**src/rtl/grn_attractor_ctrl.sv**
```systemverilog
// rtl/grn_attractor_ctrl.sv - Floyd attractor search sequencer for a bank of GRN node stages
//
// Loads a seed into the node bank, steps tortoise (s0) and hare (s1) until
// they meet, optionally measures the attractor period, and reports the result
// over a valid/ready handshake.
//
// Optional feature macro: GRN_CTRL_PERIOD_EN (period measurement phase).
//
// Ports:
//   clk, rst_n            clock (rising edge), asynchronous active-low reset
//   start, seed           run request (sampled in IDLE) and initial state
//   s0_in, s1_in          tortoise / hare state vectors from the nodes
//   reset_nos             node load strobe
//   start_s0, start_s1    tortoise / hare step strobes
//   init_state            captured seed driven to the nodes
//   busy                  high whenever not IDLE
//   out_valid, out_ready  result handshake
//   meet_steps, period    step count at meet, attractor length (0 on timeout)
//   timeout               step limit reached without equality

module grn_attractor_ctrl #(
   parameter int NODES     = 8,
   parameter int STEP_W    = 16,
   parameter int MAX_STEPS = 1000
) (
   input  logic              clk,
   input  logic              rst_n,
   input  logic              start,
   input  logic [NODES-1:0]  seed,
   input  logic [NODES-1:0]  s0_in,
   input  logic [NODES-1:0]  s1_in,
   output logic              reset_nos,
   output logic              start_s0,
   output logic              start_s1,
   output logic [NODES-1:0]  init_state,
   output logic              busy,
   output logic              out_valid,
   input  logic              out_ready,
   output logic [STEP_W-1:0] meet_steps,
   output logic [STEP_W-1:0] period,
   output logic              timeout
);

   localparam logic [STEP_W-1:0] LP_MAX_STEPS = STEP_W'(MAX_STEPS);

   typedef enum logic [2:0] {
      S_IDLE,
      S_LOAD,
      S_ISSUE,
      S_CHECK,
      S_PISSUE,
      S_PCHECK,
      S_RESULT
   } state_t;

   state_t            r_state;
   logic [NODES-1:0]  r_init_state;
   logic [STEP_W-1:0] r_step_cnt;
   logic [STEP_W-1:0] r_meet_steps;
   logic              r_reset_nos;
   logic              r_start_s0;
   logic              r_start_s1;
   logic              r_busy;
   logic              r_out_valid;
   logic              r_timeout;
   logic              w_match;
`ifdef GRN_CTRL_PERIOD_EN
   logic [STEP_W-1:0] r_per_cnt;
   logic [STEP_W-1:0] r_period;
`endif

   assign w_match = (s0_in == s1_in);

   // Strobes are registered alongside the state transition that enters the
   // state they belong to, so they are high exactly while in that state.
   always_ff @(posedge clk or negedge rst_n) begin
      if (!rst_n) begin
         r_state      <= S_IDLE;
         r_init_state <= '0;
         r_step_cnt   <= '0;
         r_meet_steps <= '0;
         r_reset_nos  <= 1'b0;
         r_start_s0   <= 1'b0;
         r_start_s1   <= 1'b0;
         r_busy       <= 1'b0;
         r_out_valid  <= 1'b0;
         r_timeout    <= 1'b0;
`ifdef GRN_CTRL_PERIOD_EN
         r_per_cnt    <= '0;
         r_period     <= '0;
`endif
      end else begin
         r_reset_nos <= 1'b0;
         r_start_s0  <= 1'b0;
         r_start_s1  <= 1'b0;
         case (r_state)
            S_IDLE: begin
               if (start) begin
                  r_init_state <= seed;
                  r_step_cnt   <= '0;
                  r_meet_steps <= '0;
                  r_timeout    <= 1'b0;
`ifdef GRN_CTRL_PERIOD_EN
                  r_per_cnt    <= '0;
                  r_period     <= '0;
`endif
                  r_reset_nos  <= 1'b1;
                  r_busy       <= 1'b1;
                  r_state      <= S_LOAD;
               end
            end
            S_LOAD: begin
               r_start_s0 <= 1'b1;
               r_start_s1 <= 1'b1;
               r_state    <= S_ISSUE;
            end
            S_ISSUE: begin
               r_step_cnt <= r_step_cnt + 1'b1;
               r_state    <= S_CHECK;
            end
            S_CHECK: begin
               if (w_match) begin
                  r_meet_steps <= r_step_cnt;
`ifdef GRN_CTRL_PERIOD_EN
                  r_start_s1   <= 1'b1;
                  r_state      <= S_PISSUE;
`else
                  r_state      <= S_RESULT;
`endif
               end else if (r_step_cnt == LP_MAX_STEPS) begin
                  r_timeout <= 1'b1;
                  r_state   <= S_RESULT;
               end else begin
                  r_start_s0 <= 1'b1;
                  r_start_s1 <= 1'b1;
                  r_state    <= S_ISSUE;
               end
            end
`ifdef GRN_CTRL_PERIOD_EN
            S_PISSUE: begin
               r_per_cnt <= r_per_cnt + 1'b1;
               r_state   <= S_PCHECK;
            end
            S_PCHECK: begin
               if (w_match) begin
                  r_period <= r_per_cnt;
                  r_state  <= S_RESULT;
               end else if (r_per_cnt == LP_MAX_STEPS) begin
                  r_timeout <= 1'b1;
                  r_period  <= '0;
                  r_state   <= S_RESULT;
               end else begin
                  r_start_s1 <= 1'b1;
                  r_state    <= S_PISSUE;
               end
            end
`endif
            S_RESULT: begin
               // The first RESULT cycle lets the result registers settle;
               // out_valid follows one cycle later and holds until taken.
               if (!r_out_valid) begin
                  r_out_valid <= 1'b1;
               end else if (out_ready) begin
                  r_out_valid <= 1'b0;
                  r_busy      <= 1'b0;
                  r_state     <= S_IDLE;
               end
            end
            default: begin
               r_busy      <= 1'b0;
               r_out_valid <= 1'b0;
               r_state     <= S_IDLE;
            end
         endcase
      end
   end

   assign reset_nos  = r_reset_nos;
   assign start_s0   = r_start_s0;
   assign start_s1   = r_start_s1;
   assign init_state = r_init_state;
   assign busy       = r_busy;
   assign out_valid  = r_out_valid;
   assign meet_steps = r_meet_steps;
   assign timeout    = r_timeout;
`ifdef GRN_CTRL_PERIOD_EN
   assign period     = r_period;
`else
   assign period     = '0;
`endif

endmodule
```
**config.mk**
```make
export PLATFORM = asap7
export DESIGN_NAME = grn_attractor_ctrl
export DESIGN_NICKNAME = d
export VERILOG_FILES = /design/src/rtl/grn_attractor_ctrl.sv
export SDC_FILE = /design/constraint.sdc
export NUM_CORES = 1
export LEC_CHECK = 0
export BUFFER_PORTS_ARGS = -buffer_cell BUFx2_ASAP7_75t_R
export CAP_MARGIN = 10
export CORE_UTILIZATION = 50
export CORNER = TC
export DETAILED_ROUTE_END_ITERATION = 8
export GPL_ROUTABILITY_DRIVEN = 0
export PLACE_DENSITY = 0.88
export SYNTH_ARGS = -nofsm -noshare
export SYNTH_HDL_FRONTEND = slang
export SYNTH_SLANG_ARGS = --single-unit
```
**constraint.sdc**
```tcl
# times in ps, capacitances in fF
create_clock -name clk -period 440 [get_ports clk]
set_clock_uncertainty 15 [all_clocks]
set_input_delay 88 -clock clk [delete_from_list [all_inputs] [get_ports clk]]
set_output_delay 88 -clock clk [all_outputs]
set_load 2 [all_outputs]
```
### After elaboration in Yosys (flattened, before gate mapping)

Index checks and enable logic that the tools add are counted.

| operators by class | value |
|---|---|
| $add $sub $neg | 1 |
| equal/unequal tests | 12 |
| bitwise logic cells | 1 |
| mux-type cells | 26 |
| reduce and logical (&&, ||, !) cells | 11 |

Operators with widths:

| cell | number |
|---|---|
| 16-bit one-hot mux with 2 select lines | 2 |
| 16-bit two-way mux | 2 |
| 16-bit by 1-bit adder with 16-bit output (second input constant) | 1 |
| 16-bit by 10-bit == test with 1-bit output (second input constant) | 1 |
| 3-bit two-way mux | 5 |
| 3-bit one-hot mux with 5 select lines | 1 |
| 1-bit two-way mux | 12 |
| 2-bit != test (second input constant) | 6 |
| 8-bit == test | 1 |
| 4-bit AND reduction | 2 |
| 3-bit by 2-bit == test with 1-bit output (second input constant) | 2 |
| 1-bit one-hot mux with 2 select lines | 3 |
| 3-bit AND reduction | 2 |
| 2-bit AND reduction | 2 |
| 2-bit nonzero test | 2 |
| 4-bit OR reduction | 1 |
| 3-bit by 1-bit == test with 1-bit output (second input constant) | 1 |
| 3-bit == test (second input constant) | 1 |
| 3-bit logical NOT | 1 |
| 1-bit one-hot mux with 3 select lines | 1 |
| 3-bit OR reduction | 1 |
| 1-bit inverter | 1 |

| word-level totals | value |
|---|---|
| output and inout port bits | 46 |
| register bits after elaboration | 48 |
| word-level logic and storage cells | 60 |
| input port bits | 28 |

### Longest topological paths before layout

Gate-level depths: netlist of run 1.

| logic depth | value |
|---|---|
| word-level depth | 4 |
| mapped depth | 7 |
| depth with buffers taken out | 5 |

### Worst setup path after synthesis of run 1

OpenSTA, ideal clock, no wires.

| timing path | value |
|---|---|
| path type | reg2reg |
| start point | register r_step_cnt[2] |
| end point | register r_step_cnt[14] |
| cell stages (with the launch flop) | 7 |
| setup time | 18.5 ps |
| setup slack | 108.5 ps |
| arrival time | 298.0 ps |
| period minus slack after synthesis | 331.5 ps |
| path through | DFFASRHQNx1 > OR4x1 > OR3x1 > BUFx3 > OR5x1 > XOR2x2 > AND2x4 |

| between the ends | value |
|---|---|
| longest elaborated chain between the ends | 2 |

RTL lines:

| element | RTL line | RTL |
|---|---|---|
| from (decl) | 58 | `logic [STEP_W-1:0] r_step_cnt;` |
| from (signal assigned) | 118 | `r_step_cnt <= r_step_cnt + 1'b1;` |
| 16-bit by 1-bit adder with 16-bit output | 118 |  |
| 16-bit one-hot mux with 2 select lines | 96 | `case (r_state)` |

No other way between the ends.
A chain may end at the register's enable or synchronous reset.

### Final worst setup path of run 1

| timing path | value |
|---|---|
| start point | register r_step_cnt[0] |
| end point | register r_step_cnt[14] |

The elaborated chain is that of the path after synthesis.

==> impl_metrics.env, run 1 <==
export IMPL_fp_dieArea_um2=112
export IMPL_finalCritPeriodShare=0.832
export IMPL_area_growth_pct=19.9
export IMPL_hold_path_class="input port to register"
export IMPL_hold_violations=0
export IMPL_setup_slack_ps=73.9
export IMPL_end_kind="register"
export IMPL_finalSetupViolations=0
export IMPL_die_h_um=10.6
export IMPL_synth_common_cells="48 x DFFASRHQNx1, 39 x INVx1, 32 x AO21x1"
export IMPL_synthCells=265
export IMPL_ys_warn_count=1
export IMPL_diodes=0
export IMPL_synthDistinctLibCells=29
export IMPL_wirelength_um=615
export IMPL_grt_start_max_net_pins=49
export IMPL_final_core_util=0.621
export IMPL_clk_latency_ps=56
export IMPL_grt_pass1_wl_um=1020
export IMPL_crit_arrival_ps=392
export IMPL_pin_count=74
export IMPL_rows=31
export IMPL_finalSetupTns_ps=0
export IMPL_drtPass1Iterations=4
export IMPL_via_count=2498
export IMPL_avgSynthCellArea_um2=0.139
export IMPL_rsz0062_at_grt="false"
export IMPL_cts_hold_buf=0
export IMPL_ctsLongestPathBuffers=2
export IMPL_synth_largest_area_cell="DFFASRHQNx1"
export IMPL_fmax_mhz=2730
export IMPL_die_w_um=10.6
export IMPL_drt_iter0_drc=71
export IMPL_portBuffers=57
export IMPL_path_buf_inv=0
export IMPL_ys_ff_latch=48
export IMPL_start_util=0.518
export IMPL_vdd_drop_max_uv=1830
export IMPL_final_antenna_net_count=0
export IMPL_period_needed_ps=366
export IMPL_hpwlAfterDp_um=475
export IMPL_core_area_um2=71.4
export IMPL_power_density_nw_per_um2=6990
export IMPL_wl_per_cell_um=1.44
export IMPL_gr_total_overflow=0
export IMPL_worst_path_largest_cell_delay_ps=97
export IMPL_ys_top_cells_by_area="DFFASRHQNx1 49%, AO21x1 7.6%, AND2x2 6.2%, NAND2x1 5.7%, BUFx2 5.1%"
export IMPL_drc_errors=0
export IMPL_worst_slew_pin_slew_ps=212
export IMPL_synth_seq_area_share=0.492
export IMPL_dp_slack_ps=85.1
export IMPL_grt_pass1_vias=2375
export IMPL_cts_buffers=5
export IMPL_status="finished clean"
export IMPL_drive_gt1_frac=0.310
export IMPL_nets=393
export IMPL_cp_start_kind="register"
export IMPL_root_buffer="BUFx2"
export IMPL_cp_max_fo=9
export IMPL_gr_usage_all_layers=0.0690
export IMPL_cts_sinks=48
export IMPL_synth_ff_type="DFFASRHQNx1"
export IMPL_synthMostInstantiatedCell="DFFASRHQNx1"
export IMPL_ys_async_sr_fraction=1.00
export IMPL_slowest_stage="DFFASRHQNx1"
export IMPL_postCtsSetupRepairBufs=0
export IMPL_path_cells="OR4x1 -> OR3x1 -> OR5x1 -> XOR2x2 -> AND2x4"
export IMPL_crit_family="simple AND/OR/NAND/NOR gates"
export IMPL_cap_violations=0
export IMPL_clkTransAtPathRegs_ps=41
export IMPL_slew_headroom=0.337
export IMPL_yosys_area_top_type_share=0.492
export IMPL_worstPathRequired_ps=466
export IMPL_syn_cell_area_um2=37.0
export IMPL_cts_tree="built"
export IMPL_p_leak_nw=31.4
export IMPL_cts_resized=0
export IMPL_worstSetupPathType="register to register"
export IMPL_drv_slew=0
export IMPL_vias_per_cell=5.85
export IMPL_cts_max_level=2
## final timing paths
path | cells past startpoint | startpoint | slack [ps] | end
max in group asynchronous | 1 | rst_n | 313 | busy
min in group asynchronous | 1 | rst_n | 51 | r_state[0]
hold / removal | 3 | seed[7] | 45 | init_state[7]
setup / recovery | 5 | r_step_cnt[0] | 74 | r_step_cnt[14]
hold reg to reg | 2 | init_state[7] | 52 | init_state[7]
setup reg to reg | 5 | r_step_cnt[0] | 74 | r_step_cnt[14]
## state kept, by name, indices dropped and copies added (netlist names)
name        flops
timeout         1
reset_nos       1
busy            1
out_valid       1
r_step_cnt     16
meet_steps     16
start_s1        1
r_state         3
init_state      8
## layout by cell type (no fill, tap or decap)
master,count
NAND2x1,24
INVx1,39
OR3x1,7
OA21x2,4
AND2x2,26
TIEHIx1,48
AND5x1,2
OR2x2,2
AOI211x1,1
NOR3x1,3
DFFASRHQNx1,48
OAI21x1,5
OA211x2,1
OR4x1,8
NOR2x1,1
BUFx10,1
TIELOx1,16
XNOR2x2,8
BUFx3,2
AND4x1,5
AND3x2,1
XOR2x2,4
BUFx2,63
AO32x1,1
AO22x1,1
AND3x1,8
AND2x4,1
OR5x1,3
AO21x1,32
## final cells by class
class                      instances  area [µm²]
clock buffer                       7       0.642
fill                             368        27.1
inverter                          39        1.71
multi-input combinational        148        14.8
sequential                        48        18.2
tap                               62        1.81
tie                               64        2.80
timing repair buffer              59        4.33
## where the power goes
group / switching, W / total (W) / internal [W] / leakage [nW]
Clock: 0.0000381 / 0.0000614 / 0.0000234 / 0.716
Sequential: 0.0000224 / 0.000143 / 0.000121 / 7.54
Combinational: 0.0000537 / 0.000105 / 0.0000513 / 23.1
Total: 0.000114 / 0.000310 / 0.000196 / 31.4
## routing by layer
layer  part of all wire  GRT usage  vias up  wire length [µm]
M7                    0          0        -                 0
M5                0.059     0.0287        0                36
M3                 0.48      0.137      161               298
M4                 0.11     0.0301       44                70
M6                    0          0        0                 0
M2                 0.34      0.145     1323               211
M1                    -          -      970                 -
## worst reg2reg max path, delay by kind of cell, from the launching register on
family	cells	stage delay, ps
AND/OR/NAND/NOR	4	198
XOR/XNOR	1	42
flip-flops	1	97
## cell families (layout without fill, tap and decap cells)
family / Yosys count / after routing / synth area share
AND/OR/NAND/NOR: 91 / 91 / 0.232
buffers and inverters: 67 / 105 / 0.104
flip-flops: 48 / 48 / 0.492
AO/OA/AOI/OAI: 45 / 45 / 0.117
XOR/XNOR: 12 / 12 / 0.0521
other: 2 / 64 / 0.00237
## through the flow
step / power, W / cells / cell area [µm²] / hold WS, ps
floorplan: 0.000231 / 327 / 39.7 / 51.8
global placement: 0.000250 / 420 / 43.7 / 54.5
detailed placement: 0.000252 / 420 / 43.7 / 54.9
CTS: 0.000311 / 427 / 44.3 / 44.5
global route: 0.000322 / 427 / 44.3 / 41.5
finish: 0.000310 / 427 / 44.3 / 44.9
Power figures use the tool's default switching activity.
==> run 2: changes to the inputs <==
--- a/config.mk
+++ b/config.mk
@@ -5,13 +5,14 @@
 export SDC_FILE = /design/constraint.sdc
 export NUM_CORES = 1
 export LEC_CHECK = 0
+export ABC_AREA = 1
 export BUFFER_PORTS_ARGS = -buffer_cell BUFx2_ASAP7_75t_R
 export CAP_MARGIN = 10
 export CORE_UTILIZATION = 50
 export CORNER = TC
 export DETAILED_ROUTE_END_ITERATION = 8
 export GPL_ROUTABILITY_DRIVEN = 0
-export PLACE_DENSITY = 0.88
+export PLACE_DENSITY = 0.89
 export SYNTH_ARGS = -nofsm -noshare
 export SYNTH_HDL_FRONTEND = slang
 export SYNTH_SLANG_ARGS = --single-unit
==> constraint.sdc (replaced) <==
# times in ps, capacitances in fF
create_clock -name clk -period 310 [get_ports clk]
set_clock_uncertainty 15 [all_clocks]
set_input_delay 62 -clock clk [delete_from_list [all_inputs] [get_ports clk]]
set_output_delay 62 -clock clk [all_outputs]
set_load 2 [all_outputs]
==> run 2 against run 1 <==
  * Setup slack lost 56 ps
  * Clock power up 52%
  * Total power grew 120%
  * Via count rose by 16%
  * First-iteration DRC count shrank 54%
  * Global-route usage rose by 0.12 points
  * Flip-flop and latch count unchanged
  * Non-clock buffer count grew 4
  * Sequential power is 66% higher
  * Core utilization shrank 1.1 points
  * Critical endpoint is now r_step_cnt[13]
  * Highest routed layer unchanged
==> impl_metrics.env, run 2 <==
export IMPL_slew_headroom=0.331
export IMPL_fp_dieArea_um2=132
export IMPL_avgSynthCellArea_um2=0.139
export IMPL_power_density_nw_per_um2=12600
export IMPL_nets=461
export IMPL_clk_latency_ps=56
export IMPL_final_antenna_net_count=0
export IMPL_syn_cell_area_um2=45.2
export IMPL_diodes=0
export IMPL_min_from="out_ready"
export IMPL_grt_pass1_vias=2925
export IMPL_gr_usage_all_layers=0.0703
export IMPL_end_kind="register"
export IMPL_cts_sinks=48
export IMPL_cts_max_level=2
export IMPL_vdd_drop_max_uv=4030
export IMPL_gr_total_overflow=0
export IMPL_r2r_end="r_step_cnt[13]"
export IMPL_ys_warn_count=1
export IMPL_cp_start_kind="register"
export IMPL_portBuffers=57
export IMPL_grt_start_max_net_pins=49
export IMPL_cp_max_fo=5
export IMPL_p_leak_nw=35.5
export IMPL_root_buffer="BUFx2"
export IMPL_stdcell_count=501
export IMPL_synthCells=326
export IMPL_synthDistinctLibCells=31
export IMPL_synth_seq_area_share=0.403
export IMPL_final_common_cell="BUFx2"
export IMPL_die_w_um=11.5
export IMPL_wirelength_um=737
export IMPL_vias_per_cell=5.76
export IMPL_cap_violations=0
export IMPL_min_to="r_state[1]"
export IMPL_cts_resized=0
export IMPL_synth_ff_type="DFFASRHQNx1"
export IMPL_period_needed_ps=292
export IMPL_cts_buffers=5
export IMPL_worstPathRequired_ps=349
export IMPL_via_count=2886
export IMPL_rows=34
export IMPL_ctsLongestPathBuffers=2
export IMPL_hold_path_depth=3
export IMPL_whs_ps=13.0
export IMPL_cts_hold_buf=0
export IMPL_hold_path_class="input port to register"
export IMPL_synth_largest_area_cell="DFFASRHQNx1"
export IMPL_area_growth_pct=17.1
export IMPL_start_util=0.521
export IMPL_crit_arrival_ps=331
export IMPL_finalCritPeriodShare=0.943
export IMPL_synthMostInstantiatedCell="INVx1"
export IMPL_m2_length_um=262
export IMPL_hpwlAfterDp_um=608
export IMPL_drc_errors=0
export IMPL_die_h_um=11.5
export IMPL_rsz0062_at_grt="false"
export IMPL_worstSetupPathType="register to register"
export IMPL_worst_slew_pin_slew_ps=214
export IMPL_rrSetupSlack_ps=18
export IMPL_status="finished clean"
export IMPL_ys_async_sr_fraction=1.00
export IMPL_cts_tree="built"
export IMPL_hold_violations=0
export IMPL_pin_count=74
export IMPL_core_area_um2=86.8
export IMPL_drt_iter0_drc=33
export IMPL_fmax_mhz=3420
export IMPL_drtPass1Iterations=4
export IMPL_m4WireLength_um=74
export IMPL_synth_common_cells="55 x INVx1, 48 x DFFASRHQNx1, 32 x NAND2x1"
export IMPL_clkTransAtPathRegs_ps=40
export IMPL_layout_common_cells="62 x BUFx2, 55 x INVx1, 48 x DFFASRHQNx1, 48 x TIEHIx1, 32 x NAND2x1"
export IMPL_wl_per_cell_um=1.47
export IMPL_dp_cells=494
export IMPL_drv_slew=0
export IMPL_r2r_start="r_step_cnt[1]"
export IMPL_ff2ff_path_depth=7
export IMPL_postCtsSetupRepairBufs=0
export IMPL_finalSetupTns_ps=0
export IMPL_grt_pass1_wl_um=1250
export IMPL_yosys_area_top_type_share=0.403
export IMPL_drive_gt1_frac=0.266
export IMPL_m3WireLength_um=365
export IMPL_ys_top_cells_by_area="DFFASRHQNx1 40%, NAND3x1 6.7%, OAI21x1 6.5%, NAND2x1 6.2%, NOR2x1 5.6%"
export IMPL_ys_ff_latch=48
export IMPL_finalSetupViolations=0
-- run 2: how the worst max path moves through the flow --
| stage | from | end | cells after the start |
|---|---|---|---|
| finish | r_step_cnt[1] | r_step_cnt[13] | 7 |
| CTS | r_step_cnt[1] | r_step_cnt[12] | 6 |
| detailed placement | r_step_cnt[1] | r_step_cnt[12] | 6 |
| global route | r_step_cnt[1] | r_step_cnt[13] | 7 |
| floorplan | r_state[0] | meet_steps[5] | 8 |
| global placement | r_step_cnt[1] | r_step_cnt[12] | 6 |
-- run 2: layout make-up --
cell class	count	area [µm²]
Tie cell	64	2.80
Tap cell	68	1.98
Fill cell	444	33.8
Timing Repair Buffer	63	4.86
Inverter	59	2.78
Multi-Input combinational cell	192	21.6
Sequential cell	48	18.2
Clock buffer	7	0.714
-- run 2: worst max-delay path, cell delays in order (launching register included) --
cell and delay [ps]:
DFFASRHQNx1 82, NOR2x1 36, NAND3x1 45, NOR2x2 29, NAND2x1 29, NOR2x1 23
NOR2x1 17, NOR2x1 12
-- run 2: cell families after synthesis --
group | Yosys count | synth area share
simple gates | 125 | 0.298
buf+inv | 84 | 0.118
compound gates | 52 | 0.126
flops | 48 | 0.403
xor+xnor | 15 | 0.0532
other cells | 2 | 0.00194
-- run 2: report_power, final --
part	internal [W]	leakage (nW)	switching, W
clock	0.0000381	0.819	0.0000550
combinational	0.000118	27.4	0.000220
sequential	0.000197	7.29	0.0000406
total	0.000353	35.5	0.000315
-- run 2: metrics by stage --
stage	setup WS (ps)	area (µm²)	util	total power, W
global placement	31.6	52.2	0.602	0.000575
floorplan	26.8	47.9	-	0.000541
finish	17.6	52.9	0.610	0.000668
CTS	21.3	52.9	0.610	0.000671
detailed placement	26.1	52.2	0.602	0.000581
global route	8.18	52.9	0.610	0.000694
-- run 2: per-layer routing --
| layer | track usage | part of all wire |
|---|---|---|
| M3 | 0.142 | 0.50 |
| M4 | 0.0269 | 0.10 |
| M5 | 0.0238 | 0.046 |
| M2 | 0.152 | 0.36 |
| M6 | 0 | 0 |
| M7 | 0 | 0 |
==> run 3: changes to the inputs <==
--- a/config.mk
+++ b/config.mk
@@ -13,6 +13,7 @@
 export DETAILED_ROUTE_END_ITERATION = 8
 export GPL_ROUTABILITY_DRIVEN = 0
 export PLACE_DENSITY = 0.89
+export REMOVE_ABC_BUFFERS = 1
 export SYNTH_ARGS = -nofsm -noshare
 export SYNTH_HDL_FRONTEND = slang
 export SYNTH_SLANG_ARGS = --single-unit
==> run 3 against run 2 <==
  * Cell count is the same
  * Wire length shrank 0.68%
  * Flip-flop and latch count did not move
  * Die area did not move
  * Via count barely moved
  * Non-clock buffer count did not move
  * Sequential share of layout area about the same
  * First-iteration DRC count rose by 64%
  * Highest routed layer unchanged
==> impl_metrics.env, run 3 (synthesized netlist as in run 2, its figures left out) <==
export IMPL_cts_resized=0
export IMPL_pin_count=74
export IMPL_layout_common_cells="63 x BUFx2, 55 x INVx1, 48 x DFFASRHQNx1, 48 x TIEHIx1, 32 x NAND2x1"
export IMPL_cp_start_kind="register"
export IMPL_gr_usage_all_layers=0.0700
export IMPL_start_util=0.521
export IMPL_ff2ff_path_depth=7
export IMPL_finalSetupViolations=0
export IMPL_drv_slew=0
export IMPL_area_growth_pct=16.9
export IMPL_worst_slew_pin_slew_ps=118
export IMPL_vdd_drop_max_uv=4360
export IMPL_clk_latency_ps=57
export IMPL_fmax_mhz=3420
export IMPL_vias_per_cell=5.76
export IMPL_crit_arrival_ps=330
export IMPL_clkTransAtPathRegs_ps=41
export IMPL_cts_max_level=2
export IMPL_period_needed_ps=292
export IMPL_whs_ps=1.52
export IMPL_core_area_um2=86.8
export IMPL_worstPathRequired_ps=348
export IMPL_cp_max_fo=5
export IMPL_die_w_um=11.5
export IMPL_worstSetupPathType="register to register"
export IMPL_drt_iter0_drc=54
export IMPL_slowest_stage="DFFASRHQNx1"
export IMPL_finalCritPeriodShare=0.942
export IMPL_diodes=0
export IMPL_p_leak_nw=35.2
export IMPL_postCtsSetupRepairBufs=0
export IMPL_rsz0062_at_grt="false"
export IMPL_hold_violations=0
export IMPL_hpwlAfterDp_um=614
export IMPL_drive_gt1_frac=0.266
export IMPL_wirelength_um=732
export IMPL_status="finished clean"
export IMPL_nets=461
export IMPL_path_cells="NOR2x1 -> NAND3x1 -> NOR2x2 -> NAND2x1 -> NOR2x1 -> NOR2x1 -> NOR2x1"
export IMPL_portBuffers=57
export IMPL_grt_pass1_vias=2851
export IMPL_wl_per_cell_um=1.46
export IMPL_finalSetupTns_ps=0
export IMPL_fp_dieArea_um2=132
export IMPL_drtPass1Iterations=3
export IMPL_end_kind="register"
export IMPL_die_h_um=11.5
export IMPL_slew_headroom=0.632
export IMPL_grt_pass1_wl_um=1230
export IMPL_final_antenna_net_count=0
export IMPL_grt_start_max_net_pins=27
export IMPL_ctsLongestPathBuffers=2
export IMPL_power_density_nw_per_um2=12600
export IMPL_cts_hold_buf=0
export IMPL_worst_path_largest_cell_delay_ps=82
export IMPL_crit_top_cell="NOR2x1"
export IMPL_gr_total_overflow=0
export IMPL_via_count=2887
export IMPL_root_buffer="BUFx2"
export IMPL_cap_violations=0
export IMPL_cts_buffers=5
export IMPL_drc_errors=0
export IMPL_hold_path_class="input port to async pin"
export IMPL_rows=34
export IMPL_final_common_cell="BUFx2"
export IMPL_cts_tree="built"
export IMPL_cts_sinks=48
==> run 3: cell types whose count changed in the layout (fill, tap and decap cells not counted) <==
| cell | change |
|---|---|
| BUFx8 | -2 |
| BUFx10 | +1 |
| BUFx2 | +1 |
==> run 3: power by group <==
| part | leakage, nW | internal [W] | switching, W | total [W] |
|---|---|---|---|---|
| Combinational | 27.2 | 0.000119 | 0.000219 | 0.000338 |
| Clock | 0.716 | 0.0000331 | 0.0000556 | 0.0000888 |
| Sequential | 7.29 | 0.000197 | 0.0000409 | 0.000237 |
| Total | 35.2 | 0.000349 | 0.000316 | 0.000664 |
==> run 3: stage by stage <==
stage	cells	utilization	total power, W	instance area (µm²)	worst slack, ps
2_1_floorplan	363	-	0.000501	45.4	20.5
3_3_place_gp	494	0.602	0.000575	52.2	31.9
3_5_place_dp	494	0.602	0.000582	52.2	26.0
4_1_cts	501	0.609	0.000666	52.9	18.9
5_1_grt	501	0.609	0.000688	52.9	9.69
6_report	501	0.609	0.000664	52.9	18.0
==> run 3: critical path, delay by kind of cell (launching register included) <==
family / cells / cell delay (ps)
AND/OR/NAND/NOR: 7 / 188
flip-flops: 1 / 82
==> run 3: path summary, 6_finish.rpt <==
kind | slack (ps) | end | from
max in group asynchronous | 196 | out_valid | rst_n
worst max-delay path | 18 | r_step_cnt[13] | r_step_cnt[1]
worst min-delay path | 2 | init_state[6] | rst_n
worst min register to register | 40 | busy | busy
min in group clk | 12 | r_state[1] | out_ready
worst max register to register | 18 | r_step_cnt[13] | r_step_cnt[1]
==> run 3: metal layers <==
metal	global-route usage	wire length (µm)	vias to the layer above
M5	0.0260	34	0
M2	0.145	247	1524
M6	0	0	0
M1	-	-	1136
M4	0.0284	92	41
M3	0.144	358	186
M7	0	0	-
==> run 3: cell type report <==
type	instances	area (µm²)
well taps	68	1.98
inverters	59	2.78
repair buffers	63	4.86
multi-input cells	192	21.6
clock buffers	7	0.642
tie cells	64	2.80
fillers	451	33.9
flip-flops and latches	48	18.2
